## src/rtl/micro_pkg.sv

```systemverilog
// micro_pkg: shared types and the default microcode table for micro_sequencer.
//   seq_state_t : sequencer states (FETCH, EXEC, HALT)
//   op_kind_t   : per-opcode behaviour class (NORMAL, BRANCH_Z, HALT, ILLEGAL)
//   uop_entry_t : one table row {uop, last, kind}
//   table_entry : (opcode, z, step) -> uop_entry_t
//   max_table_len : longest sequence in the table, used for the width check
package micro_pkg;

    localparam int TBL_UOP_W = 6;
    localparam int TBL_OPC_N = 64;

    localparam int OPC_JZ   = 52;
    localparam int OPC_NOP  = 56;
    localparam int OPC_HALT = 57;

    typedef enum logic [1:0] {
        ST_FETCH,
        ST_EXEC,
        ST_HALT
    } seq_state_t;

    typedef enum logic [1:0] {
        OPK_NORMAL,
        OPK_BRANCH_Z,
        OPK_HALT,
        OPK_ILLEGAL
    } op_kind_t;

    typedef struct packed {
        logic [TBL_UOP_W-1:0] uop;
        logic                 last;
        op_kind_t             kind;
    } uop_entry_t;

    function automatic op_kind_t seq_kind(input int opc);
        if (opc == OPC_JZ)
            return OPK_BRANCH_Z;
        if (opc == OPC_HALT)
            return OPK_HALT;
        if (opc inside {4, 8, 12, 14, 16, 18, 21, 24, 27, 30, 33,
                        [36:51], 55, 56, 58, 59})
            return OPK_NORMAL;
        return OPK_ILLEGAL;
    endfunction

    function automatic int seq_len(input int opc, input logic z);
        if (opc inside {4, 8})                      return 4;
        if (opc inside {12, 14, 16})                return 2;
        if (opc inside {18, 21, 24, 27, 30, 33})    return 3;
        if (opc == OPC_JZ)                          return z ? 2 : 4;
        return 1;
    endfunction

    function automatic uop_entry_t table_entry(input int opc, input logic z, input int step);
        uop_entry_t e;
        int         val;
        e.kind = seq_kind(opc);
        e.last = (step >= seq_len(opc, z) - 1);
        case (e.kind)
            OPK_BRANCH_Z: begin
                // Taken branch (z=1) is the short 54,56 path.
                if (z)
                    val = (step == 0) ? 54 : OPC_NOP;
                else begin
                    case (step)
                        0:       val = 52;
                        2:       val = 53;
                        default: val = OPC_NOP;
                    endcase
                end
            end
            OPK_HALT:    val = OPC_HALT;
            OPK_ILLEGAL: val = OPC_NOP;
            default:     val = opc + step;
        endcase
        e.uop = TBL_UOP_W'(val);
        return e;
    endfunction

    function automatic int max_table_len();
        int m;
        m = 0;
        for (int o = 0; o < TBL_OPC_N; o++) begin
            if (seq_len(o, 1'b0) > m) m = seq_len(o, 1'b0);
            if (seq_len(o, 1'b1) > m) m = seq_len(o, 1'b1);
        end
        return m;
    endfunction

endpackage

```

## src/rtl/microcode_rom.sv

```systemverilog
// microcode_rom: combinational microcode lookup built from micro_pkg.
//   opcode : opcode to decode (OPC_W)
//   z      : zero flag selecting the branch path
//   step   : step index within the EXEC sequence (STEP_W)
//   entry  : {uop, last, kind} for that step
module microcode_rom
    import micro_pkg::*;
#(
    parameter int OPC_W  = 6,
    parameter int STEP_W = 2
) (
    input  logic [OPC_W-1:0]  opcode,
    input  logic              z,
    input  logic [STEP_W-1:0] step,
    output uop_entry_t        entry
);

    always_comb begin
        entry = table_entry(int'(opcode), z, int'(step));
    end

endmodule

```

## src/rtl/micro_sequencer.sv

```systemverilog
// micro_sequencer: control-step sequencer. Runs the fetch micro-sequence, then
// the per-opcode exec micro-sequence from microcode_rom, then returns to fetch.
//   clk, reset   : clock, synchronous active-high reset
//   start, stall : run enable / memory wait; the sequencer advances on start & ~stall
//   opcode, z_in : instruction and zero flag, sampled at exec step 0
//   uop          : registered micro-op code; uop_valid marks live steps
//   step         : step index of the current cycle within its sequence
//   fetch_phase  : 1 while in fetch; halted : 1 while in halt
//   illegal_op   : one-cycle pulse on an undecoded opcode
module micro_sequencer
    import micro_pkg::*;
#(
    parameter  int OPC_W      = 6,
    parameter  int UOP_W      = 6,
    parameter  int MAX_STEPS  = 4,
    parameter  int FETCH_LEN  = 3,
    parameter  int FETCH_BASE = 1,
    parameter  int NOP_UOP    = 56,
    parameter  int HALT_OPC   = 57,
    localparam int STEP_W     = (MAX_STEPS > 1) ? $clog2(MAX_STEPS) : 1
) (
    input  logic              clk,
    input  logic              reset,
    input  logic              start,
    input  logic              stall,
    input  logic [OPC_W-1:0]  opcode,
    input  logic              z_in,
    output logic [UOP_W-1:0]  uop,
    output logic              uop_valid,
    output logic [STEP_W-1:0] step,
    output logic              fetch_phase,
    output logic              halted,
    output logic              illegal_op
);

    localparam int TBL_MAX = max_table_len();

    if (TBL_MAX > MAX_STEPS || FETCH_LEN > MAX_STEPS || FETCH_LEN < 1) begin : g_cfg_err
        $error("micro_sequencer: sequence length exceeds MAX_STEPS");
    end

    seq_state_t        state;
    logic [STEP_W-1:0] step_cnt;
    logic [OPC_W-1:0]  opc_q;
    logic              z_q;
    logic [OPC_W-1:0]  rom_opc;
    logic              rom_z;
    logic              advance;
    uop_entry_t        entry;

    assign advance = start & ~stall;

    // Step 0 decodes the live inputs; later steps use the latched copies so
    // opcode/z_in changes mid-sequence cannot alter the running sequence.
    assign rom_opc = (step_cnt == '0) ? opcode : opc_q;
    assign rom_z   = (step_cnt == '0) ? z_in   : z_q;

    microcode_rom #(
        .OPC_W  (OPC_W),
        .STEP_W (STEP_W)
    ) u_rom (
        .opcode (rom_opc),
        .z      (rom_z),
        .step   (step_cnt),
        .entry  (entry)
    );

    always_ff @(posedge clk) begin
        if (reset) begin
            state       <= ST_FETCH;
            step_cnt    <= '0;
            step        <= '0;
            uop         <= UOP_W'(NOP_UOP);
            uop_valid   <= 1'b0;
            fetch_phase <= 1'b1;
            halted      <= 1'b0;
            illegal_op  <= 1'b0;
            opc_q       <= '0;
            z_q         <= 1'b0;
        end else begin
            illegal_op <= 1'b0;
            case (state)
                ST_HALT: begin
                    // uop and step hold; only reset leaves this state.
                    uop_valid   <= 1'b0;
                    halted      <= 1'b1;
                    fetch_phase <= 1'b0;
                end
                ST_FETCH: begin
                    fetch_phase <= 1'b1;
                    halted      <= 1'b0;
                    step        <= step_cnt;
                    if (advance) begin
                        uop       <= UOP_W'(FETCH_BASE) + UOP_W'(step_cnt);
                        uop_valid <= 1'b1;
                        if (step_cnt == STEP_W'(FETCH_LEN - 1)) begin
                            step_cnt <= '0;
                            state    <= ST_EXEC;
                        end else begin
                            step_cnt <= step_cnt + STEP_W'(1);
                        end
                    end else begin
                        uop       <= UOP_W'(NOP_UOP);
                        uop_valid <= 1'b0;
                    end
                end
                ST_EXEC: begin
                    fetch_phase <= 1'b0;
                    halted      <= 1'b0;
                    step        <= step_cnt;
                    if (advance) begin
                        uop_valid <= 1'b1;
                        if (step_cnt == '0) begin
                            opc_q <= opcode;
                            z_q   <= z_in;
                        end
                        case (entry.kind)
                            OPK_ILLEGAL: begin
                                uop        <= UOP_W'(NOP_UOP);
                                illegal_op <= 1'b1;
                                step_cnt   <= '0;
                                state      <= ST_FETCH;
                            end
                            OPK_HALT: begin
                                uop      <= UOP_W'(HALT_OPC);
                                step_cnt <= '0;
                                state    <= ST_HALT;
                            end
                            default: begin
                                uop <= UOP_W'(entry.uop);
                                if (entry.last) begin
                                    step_cnt <= '0;
                                    state    <= ST_FETCH;
                                end else begin
                                    step_cnt <= step_cnt + STEP_W'(1);
                                end
                            end
                        endcase
                    end else begin
                        uop       <= UOP_W'(NOP_UOP);
                        uop_valid <= 1'b0;
                    end
                end
                default: state <= ST_FETCH;
            endcase
        end
    end

endmodule

```

## config.mk

```make
export PLATFORM = ihp-sg13g2
export DESIGN_NAME = micro_sequencer
export DESIGN_NICKNAME = d
export VERILOG_FILES = /design/src/rtl/micro_pkg.sv /design/src/rtl/microcode_rom.sv /design/src/rtl/micro_sequencer.sv
export SDC_FILE = /design/constraint.sdc
export NUM_CORES = 1
export LEC_CHECK = 0
export BUFFER_PORTS_ARGS = -buffer_cell sg13g2_buf_2
export CAP_MARGIN = 20
export CORE_ASPECT_RATIO = 1.1
export CORE_MARGIN = 35
export CORE_UTILIZATION = 40
export CTS_CLUSTER_SIZE = 5
export DETAILED_ROUTE_END_ITERATION = 16
export PLACE_DENSITY_LB_ADDON = 0.3
export SLEW_MARGIN = 20
export SYNTH_ARGS = -nofsm -noshare
export SYNTH_HDL_FRONTEND = slang
export SYNTH_SLANG_ARGS = --single-unit
```

## constraint.sdc

```tcl
create_clock -name clk -period 2.6 [get_ports clk]
set_clock_uncertainty 0.1 [all_clocks]
set_input_delay 0.13 -clock clk [delete_from_list [all_inputs] [get_ports clk]]
set_output_delay 0.13 -clock clk [all_outputs]
set_load 0.05 [all_outputs]
```

* After elaboration in Yosys (flattened, before gate mapping) *
Index checks and enable logic that the tools add are counted.

cells by class
  $lt $le $gt $ge = 3
  divide/modulo/power cells = 0
  add/sub/neg operators = 4
  shifts and indexed selects = 0
  equal/unequal tests = 27
  reductions and logical operators = 18
  $mul = 0
  mux-type cells = 57
  bitwise logic cells = 5

operators with widths
  operator               count
  $mux 32                5
  $eq 6x5->1 const B     7
  $ge 3x32->1            1
  $sub 32x2->32 const B  1
  $eq 6x6->1 const B     5
  $mux 2                 15
  $eq 6x4->1 const B     4
  $mux 6                 4
  $pmux 6 s2             2
  $mux 1                 18
  $reduce_bool 16->1     1
  $mux 3                 4
  $eq 2x2->1 const B     4
  $mux 4                 2
  $pmux 2 s2             2
  $pmux 4 s2             1
  $reduce_bool 2->1      4
  $add 6x2->6            1
  $eq 6x3->1 const B     1
  $ge 6x6->1 const B     1
  $le 6x6->1 const B     1
  $logic_not 2->1        3
  $ne 2x2->1 const B     3
  $pmux 1 s2             3
  15 further kinds       21

storage, ports and cells
  memories kept = 0
  memory bits (writable) = 0
  bits in latches = 0
  output and inout port bits = 12
  bits in registers = 23
  memory bits (read-only) = 0

* Depth between registers and ports, before layout *
Gate-level depths: netlist (run 1).

  depth after elaboration = 21
  mapped depth = 10

* Modules after synthesis *
A second synthesis (run 1) with hierarchy kept.

second synthesis, totals
  cells, all modules = 235
  area total of the unflattened synthesis = 3187.6 sq um

modules (own cells, without submodules)
  module           cells each  area each (sq um)  times used
  micro_sequencer  134         2228.1             1
  microcode_rom    101         959.6              1

* Least setup slack after synthesis (run 1) *
OpenSTA, ideal clock, no wires.

  kind = register to register
  start point = reg step_cnt[1]
  end point = reg step_cnt[0]
  clock period less this slack = 1560 ps
  stages on the path, launching flop included = 9
  slack = 1040 ps
  arrival = 1321 ps
  data required time = 2362 ps
  cells stage by stage = dfrbpq_1 > buf_8 > nor2_2 > mux2_1 > nor4_1 > a221oi_1 > o21ai_1 > nand3_1 > a221oi_1

between the ends
  word-level cells in the longest chain between the ends = 18
  elaborated cells between the ends (all ways) = 68
  those cells by class = add/sub (1); order compare (3); eq/ne (20); mux (37); reduce/logical (7)

ends and longest elaborated chain
  what                                      RTL line                                      RTL
  start, declared                           micro_sequencer.sv:43                         logic [STEP_W-1:0] step_cnt;
  start signal, assigned                    micro_sequencer.sv:100                        step_cnt <= step_cnt + STEP_W'(1);
  start signal, assigned                    micro_sequencer.sv:135                        step_cnt <= step_cnt + STEP_W'(1);
  $logic_not 2->1                           micro_sequencer.sv:55, micro_sequencer.sv:56
  $mux 6                                    -
  $eq 6x3->1 or $eq 6x4->1 (tied branches)  micro_pkg.sv:40, micro_pkg.sv:47
  $reduce_bool 2->1                         micro_pkg.sv:47                               if (opc inside {4, 8}) return 4;
  $mux 3                                    micro_pkg.sv:47
  $mux 3                                    micro_pkg.sv:48                               if (opc inside {12, 14, 16}) return 2;
  $mux 3                                    micro_pkg.sv:49                               if (opc inside {18, 21, 24, 27, 30, 33}) return 3;
  $mux 32                                   micro_pkg.sv:50                               if (opc == OPC_JZ) return z ? 2 : 4;
  [... 2 more ...]                          -
  $mux 32                                   micro_pkg.sv:49
  $mux 32                                   micro_pkg.sv:48
  $sub 32x2->32                             micro_pkg.sv:58                               e.last = (step >= seq_len(opc, z) - 1);
  $ge 3x32->1                               micro_pkg.sv:58
  $mux 2                                    micro_sequencer.sv:131                        if (entry.last) begin
  $mux 2                                    micro_sequencer.sv:117                        case (entry.kind)
  $mux 2                                    micro_sequencer.sv:111                        if (advance) begin
  $pmux 2 s2 *                              micro_sequencer.sv:82                         case (state)

Mark *: on every way between the ends. The rest lies on a longest branch, timed or not. The select of a mux whose other input is x is not followed.
A chain may end at the register's enable or synchronous reset.

* Worst setup path in the final report (run 1) *
  start point = reg step_cnt[0]
  end point = reg illegal_op

between the ends
  word-level cells in the longest chain between the ends = 13
  elaborated cells between the ends (all ways) = 36
  those cells by class = order compare (2); eq/ne (18); mux (13); reduce/logical (3)

ends and longest elaborated chain
  what                                      RTL line                RTL
  $logic_not 2->1 *                         micro_sequencer.sv:55   assign rom_opc = (step_cnt == '0) ? opcode : opc_q;
  $mux 6 *                                  -
  $ge 6x6->1 or $le 6x6->1 (tied branches)  micro_pkg.sv:40         if (opc inside {4, 8, 12, 14, 16, 18, 21, 24, 27, 30, 33,
  $logic_and 1x1->1                         micro_pkg.sv:40
  $reduce_bool 16->1                        micro_pkg.sv:40
  $mux 1 (2 in series)                      micro_pkg.sv:40
  $mux 1                                    micro_pkg.sv:38         if (opc == OPC_HALT)
  $mux 2                                    micro_pkg.sv:43         return OPK_ILLEGAL;
  $mux 2                                    micro_pkg.sv:40
  $mux 2 *                                  micro_pkg.sv:38
  $eq 2x2->1 *                              micro_sequencer.sv:117
  $mux 1 *                                  micro_sequencer.sv:117
  end signal, assigned                      micro_sequencer.sv:77   illegal_op <= 1'b0;
  end signal, assigned                      micro_sequencer.sv:81   illegal_op <= 1'b0;
  end signal, assigned                      micro_sequencer.sv:120  illegal_op <= 1'b1;
  end, declared                             micro_sequencer.sv:33   output logic illegal_op

Marks and branches as above.

==> flow_metrics.env, run 1 <==
export IMPL_synth_cells=237
export IMPL_r2r_cells=8
export IMPL_area_growth_pct=12.59
export IMPL_cp_slowest_cell="nand4_1"
export IMPL_die_h_um=164.9
export IMPL_fmax_ghz=0.4722
export IMPL_ctsHoldBuffers=0
export IMPL_grt_max_degree=9
export IMPL_grt_overflow=0
export IMPL_synth_mux_area_fraction=0.08930
export IMPL_synth_comb_area_leader="simple AND/OR/NAND/NOR gates"
export IMPL_slew_headroom=0.8499
export IMPL_cts_tree="done"
export IMPL_cts_buffers=5
export IMPL_cp_slowest_stage_delay_ns=0.33
export IMPL_wl_um=7148
export IMPL_startpoint="step_cnt[0]"
export IMPL_synth_avg_cell_area_um2=13.80
export IMPL_yosysWarnings=1
export IMPL_syn_area_um2=3271
export IMPL_critPathArrivalTime_ns=2.05
export IMPL_first_pass_iters=4
export IMPL_antenna_found_initial=0
export IMPL_fin_crit_sh=0.8145
export IMPL_cts_reportedPaths_clkPinSlew_ns=0.05
export IMPL_num_rows=24
export IMPL_dp_cells=285
export IMPL_core_um2=7795
export IMPL_wl_per_cell_um=24.56
export IMPL_vias_per_cell=6.165
export IMPL_cp_endpoint="illegal_op"
export IMPL_p_leak_nw=265.9
export IMPL_cts_resized=0
export IMPL_max_vdd_ir_drop_mv=1.425
export IMPL_hold_violations=0
export IMPL_synthTopCellsByArea="dfrbpq_1, mux2_1, a21oi_1"
export IMPL_clk_latency_ns=0.19
export IMPL_layout_drive_gt1_share=0.1100
export IMPL_critPathKind="flip-flop to flip-flop"
export IMPL_routabilityCongestion=0.4717
export IMPL_instances_no_fill=291
export IMPL_drc_errors=0
export IMPL_cts_setup_buffers=0
export IMPL_r2r_slack_ns=0.48
export IMPL_antenna_cells=0
export IMPL_rsz0062_at_grt="no"
export IMPL_r2r_end="illegal_op"
export IMPL_crit_required_ns=2.53
export IMPL_synth_distinct_cells=31
export IMPL_dp_hpwl_um=5602
export IMPL_cts_max_level=2
export IMPL_die_w_um=156.2
export IMPL_vias=1794
export IMPL_dieArea_um2=25750
export IMPL_antenna_left=0
export IMPL_drt_iter0_drc=112
export IMPL_hp_class="input port to flip-flop"
export IMPL_ios=23
export IMPL_cts_sinks=23
export IMPL_critPathLaunchType="flip-flop"
export IMPL_ys_flop_type="dfrbpq_1"
export IMPL_synth_top_cell_by_area="dfrbpq_1"
export IMPL_tightest_slew_ns=0.3764
export IMPL_taps=0
export IMPL_cp_cell_sequence="buf_2, or2_1, buf_1, mux2_1, a221oi_1, or3_1, nand4_1, nor4_1"
export IMPL_synth_top_area_share=0.3444
export IMPL_gr_usage_all_layers=0.03798
export IMPL_grt_pass1_vias=1799
export IMPL_setup_violations=0
export IMPL_grt_pass1_wl_um=11400
export IMPL_nets=303
export IMPL_cts_root_buffer="buf_4"
export IMPL_tns_ns=0
export IMPL_maxSlewViolCount=0
export IMPL_initial_core_util=0.4197
export IMPL_ys_ff_latch=23
export IMPL_fin_crit_ns=2.118
export IMPL_crit_fanout=8
export IMPL_io_buffers=22
export IMPL_drv_fanout=0
export IMPL_synth_xor_area_frac=0.03550
export IMPL_nFillCells=494
export IMPL_synth_simple_area_share=0.2951
export IMPL_status="finished, final reports clean"
export IMPL_cp_end_kind="flip-flop"
export IMPL_synth_seq_area_share=0.3444
export IMPL_cts_buffer_depth=2
export IMPL_r2r_start="step_cnt[0]"
export IMPL_drv_cap=0
export IMPL_synth_compound_area_frac=0.1647
export IMPL_p_per_area_nw_per_um2=210.9
-- flip-flops by register name (all words and copies together), names as in the netlist --
signal	count
fetch_phase	1
halted	1
illegal_op	1
opc_q	6
state	2
step	2
step_cnt	2
uop	6
uop_valid	1
z_q	1
-- power breakdown --
| part | internal (W) | switching [W] |
|---|---|---|
| Combinational | 0.0000545 | 0.0000845 |
| Sequential | 0.000480 | 0.00000398 |
| Clock | 0.0000722 | 0.0000813 |
-- worst max-delay path: cells and delay by family (launching register included) --
family / cells / cell delay [ns]
buffers and inverters: 2 / 0.39
DFF: 1 / 0.27
muxes: 1 / 0.23
and+or+nand+nor: 4 / 0.83
AOI/OAI and AO/OA: 1 / 0.15
-- cell usage in the layout, fill, tap and decap left out, types with 8 or more instances in the layout --
master | synthesis | layout
nor3_1 | 10 | 10
dfrbpq_1 | 23 | 23
nand2b_1 | 17 | 17
nor2_1 | 31 | 31
mux2_1 | 15 | 15
nand3_1 | 12 | 12
nand2_1 | 12 | 12
buf_2 | 0 | 23
tiehi | 1 | 23
o21ai_1 | 10 | 10
nor4_1 | 8 | 8
buf_1 | 11 | 18
a21oi_1 | 29 | 29
inv_1 | 11 | 12
-- metrics by stage --
stage                 util  cell area, um2  hold slack (ns)  setup slack (ns)  power (W)
floorplan                -            3431           0.1375             1.040  0.0005965
global placement    0.4625            3605           0.1767            0.6229  0.0006277
detailed placement  0.4625            3605           0.1781            0.5433  0.0006272
CTS                 0.4725            3683         0.006811            0.5377  0.0007836
global route        0.4725            3683         0.009482            0.3509  0.0008063
finish              0.4725            3683          0.01568            0.4823  0.0007767
-- worst min path at each step --
stage                 from  slack (ns)  depth (start not counted)      to
floorplan            reset        0.14                          2  uop[5]
global placement    halted        0.18                          2  halted
detailed placement  halted        0.18                          2  halted
CTS                   z_in       0.007                          3     z_q
global route          z_in       0.009                          3     z_q
finish                z_in        0.02                          3     z_q
-- per-layer routing --
layer | vias to the layer above | routed length [um] | GRT usage
Metal1 | 925 | - | -
Metal2 | 828 | 4058 | 0.1033
Metal3 | 39 | 2838 | 0.05421
Metal4 | 2 | 240 | 0
Metal5 | - | 11 | 0
-- cell usage after synthesis (all sizes together), types with 2 or more instances --
cell     n
nor2    32
a21oi   30
dfrbpq  23
nand2b  17
mux2    16
buf     15
nand2   12
nand3   12
inv     11
nor3    10
o21ai   10
nor4     9
a221oi   6
or2      6
xnor2    6
and2     5
a21o     4
a22oi    3
nand3b   2
nor2b    2
xor2     2
-- layout make-up --
cell class	count	area (um2)	share of cell area
clock inverters	1	5.443	0.001478
tie cells	23	166.9	0.04532
repair buffers	41	339.3	0.09212
flip-flops and latches	23	1127	0.3059
clock buffers	5	72.58	0.01970
multi-input cells	187	1912	0.5192
inverters	11	59.88	0.01626
-- kinds of logic after synthesis --
| logic type | after synthesis |
|---|---|
| flip-flops | 23 |
| AND/OR/NAND/NOR | 110 |
| other | 1 |
| buffers and inverters | 26 |
| AO/OA/AOI/OAI | 53 |
| multiplexers | 16 |
| XOR/XNOR | 8 |
No activity file was read; power rests on OpenSTA's default activity.
==> run 2, diff against run 1 <==
==> constraint.sdc (replaced) <==
create_clock -name clk -period 1.9 [get_ports clk]
set_clock_uncertainty 0.1 [all_clocks]
set_input_delay 0.095 -clock clk [delete_from_list [all_inputs] [get_ports clk]]
set_output_delay 0.095 -clock clk [all_outputs]
set_load 0.05 [all_outputs]
==> flow_metrics.env, run 2 (synthesis results as in run 1) <==
export IMPL_status="finished, final reports clean"
export IMPL_grtUsagemetal4=0.001050
export IMPL_gr_max_usage_layer="Metal2"
export IMPL_ios=23
export IMPL_p_sw_frac=0.2152
export IMPL_io_buffers=22
export IMPL_drc_errors=0
export IMPL_fin_util=0.4874
export IMPL_cts_buffers=5
export IMPL_die_h_um=164.9
export IMPL_die_w_um=156.2
export IMPL_cp_end_kind="flip-flop"
export IMPL_setup_ws_ns=0.1367
export IMPL_wl_per_cell_um=23.38
export IMPL_crit_fanout=8
export IMPL_grt_pass1_wl_um=11280
export IMPL_fin_crit_ns=1.763
export IMPL_dieArea_um2=25750
export IMPL_tightest_slew_ns=0.2478
export IMPL_max_vdd_ir_drop_mv=1.972
export IMPL_antenna_left=0
export IMPL_core_um2=7795
export IMPL_fin_crit_sh=0.9280
export IMPL_grt_overflow=0
export IMPL_layout_common_cells="nor2_1, a21oi_1, buf_1"
export IMPL_critPathArrivalTime_ns=1.70
export IMPL_place_ws_ns=0.03302
export IMPL_critPathLaunchType="flip-flop"
export IMPL_internal_power_w=0.0008456
export IMPL_cts_reportedPaths_clkPinSlew_ns=0.05
export IMPL_cts_buffer_depth=2
export IMPL_routabilityCongestion=0.4731
export IMPL_power_frac_comb=0.192
export IMPL_tns_ns=0
export IMPL_layout_commonest_cell="nor2_1"
export IMPL_initial_core_util=0.4197
export IMPL_p_clk_frac=0.193
export IMPL_cts_root_buffer="buf_4"
export IMPL_layout_drive_gt1_share=0.1163
export IMPL_antenna_found_initial=0
export IMPL_area_growth_pct=16.14
export IMPL_switchingPower_w=0.0002320
export IMPL_rsz0062_at_grt="no"
export IMPL_antenna_cells=0
export IMPL_taps=0
export IMPL_wl_um=7038
export IMPL_fmax_ghz=0.5671
export IMPL_setup_violations=0
export IMPL_slew_headroom=0.9012
export IMPL_grt_pass1_vias=1809
export IMPL_cts_max_level=2
export IMPL_drv_cap=0
export IMPL_vias=1835
export IMPL_maxSlewViolCount=0
export IMPL_multi_input_area_um2=1914
export IMPL_metal3_usage=0.05489
export IMPL_nets=313
export IMPL_hp_class="input port to flip-flop"
export IMPL_p_per_area_nw_per_um2=283.7
export IMPL_vias_per_cell=6.096
export IMPL_drv_fanout=0
export IMPL_power_frac_seq=0.615
export IMPL_drt_iter0_drc=119
export IMPL_cts_sinks=23
export IMPL_largest_registers="opc_q x6, uop x6"
export IMPL_instances_no_fill=301
export IMPL_critPathKind="flip-flop to flip-flop"
export IMPL_p_leak_nw=260.1
export IMPL_dp_hpwl_um=5636
export IMPL_hold_violations=0
export IMPL_num_rows=24
export IMPL_gr_usage_all_layers=0.03779
export IMPL_grt_use_metal2=0.1005
export IMPL_dp_cells=288
export IMPL_first_pass_iters=4
export IMPL_grt_max_degree=9
export IMPL_clk_latency_ns=0.19
export IMPL_cts_tree="done"
export IMPL_nFillCells=491
export IMPL_crit_required_ns=1.84
export IMPL_seqCellArea_um2=1127
[run 2: final timing paths]
| kind | start | to | slack, ns | depth (start not counted) |
|---|---|---|---|---|
| min reg2reg | halted | halted | 0.19 | 2 |
| max reg2reg | step_cnt[0] | step_cnt[0] | 0.14 | 8 |
| min | opcode[1] | opc_q[1] | 0.01 | 3 |
| max | step_cnt[0] | step_cnt[0] | 0.14 | 8 |
[run 2: area by class of cell]
class	instances	area share
clock buffer	5	0.01910
clock inverter	1	0.001433
inverter	11	0.01576
multi-input combinational	187	0.5038
sequential	23	0.2966
tie	23	0.04394
timing repair buffer	51	0.1194
[run 2: stage by stage]
step	power [W]	hold WS [ns]	instance area, um2
after floorplan	0.0008162	0.1025	3431
after global placement	0.0008569	0.1801	3625
after detailed placement	0.0008577	0.1813	3625
after CTS	0.001078	0.002381	3736
after global routing	0.001127	0.01402	3799
final	0.001078	0.01265	3799
[run 2: power by group through the flow]
| stage | sequential (W) | clock [W] | combinational [W] |
|---|---|---|---|
| after detailed placement | 0.000671 | 0 | 0.000186 |
| final | 0.000663 | 0.000208 | 0.000207 |
| after floorplan | 0.000682 | 0 | 0.000134 |
| after global routing | 0.000662 | 0.000240 | 0.000225 |
| after CTS | 0.000662 | 0.000225 | 0.000190 |
| after global placement | 0.000671 | 0 | 0.000186 |
[run 2: timing repair]
action / CTS / global route
setup buffers: 0 / 5
endpoints found under the hold margin: 2 / 0
setup endpoints to repair: 0 / 7
hold buffers: 2 / 0
resized for setup: 0 / 2
[run 2: routing by layer]
layer,wire (um),part of all wire
Metal4,486,0.069
Metal3,2827,0.40
Metal5,4,0.00057
Metal2,3719,0.53
[run 2: worst max-delay path, cell delays in order (launching register included)]
cell	delay (ns)
dfrbpq_1	0.27
or2_2	0.18
buf_1	0.15
mux2_1	0.21
nor4_2	0.21
nand2_1	0.09
nand3_1	0.11
nand3_1	0.10
a221oi_1	0.19
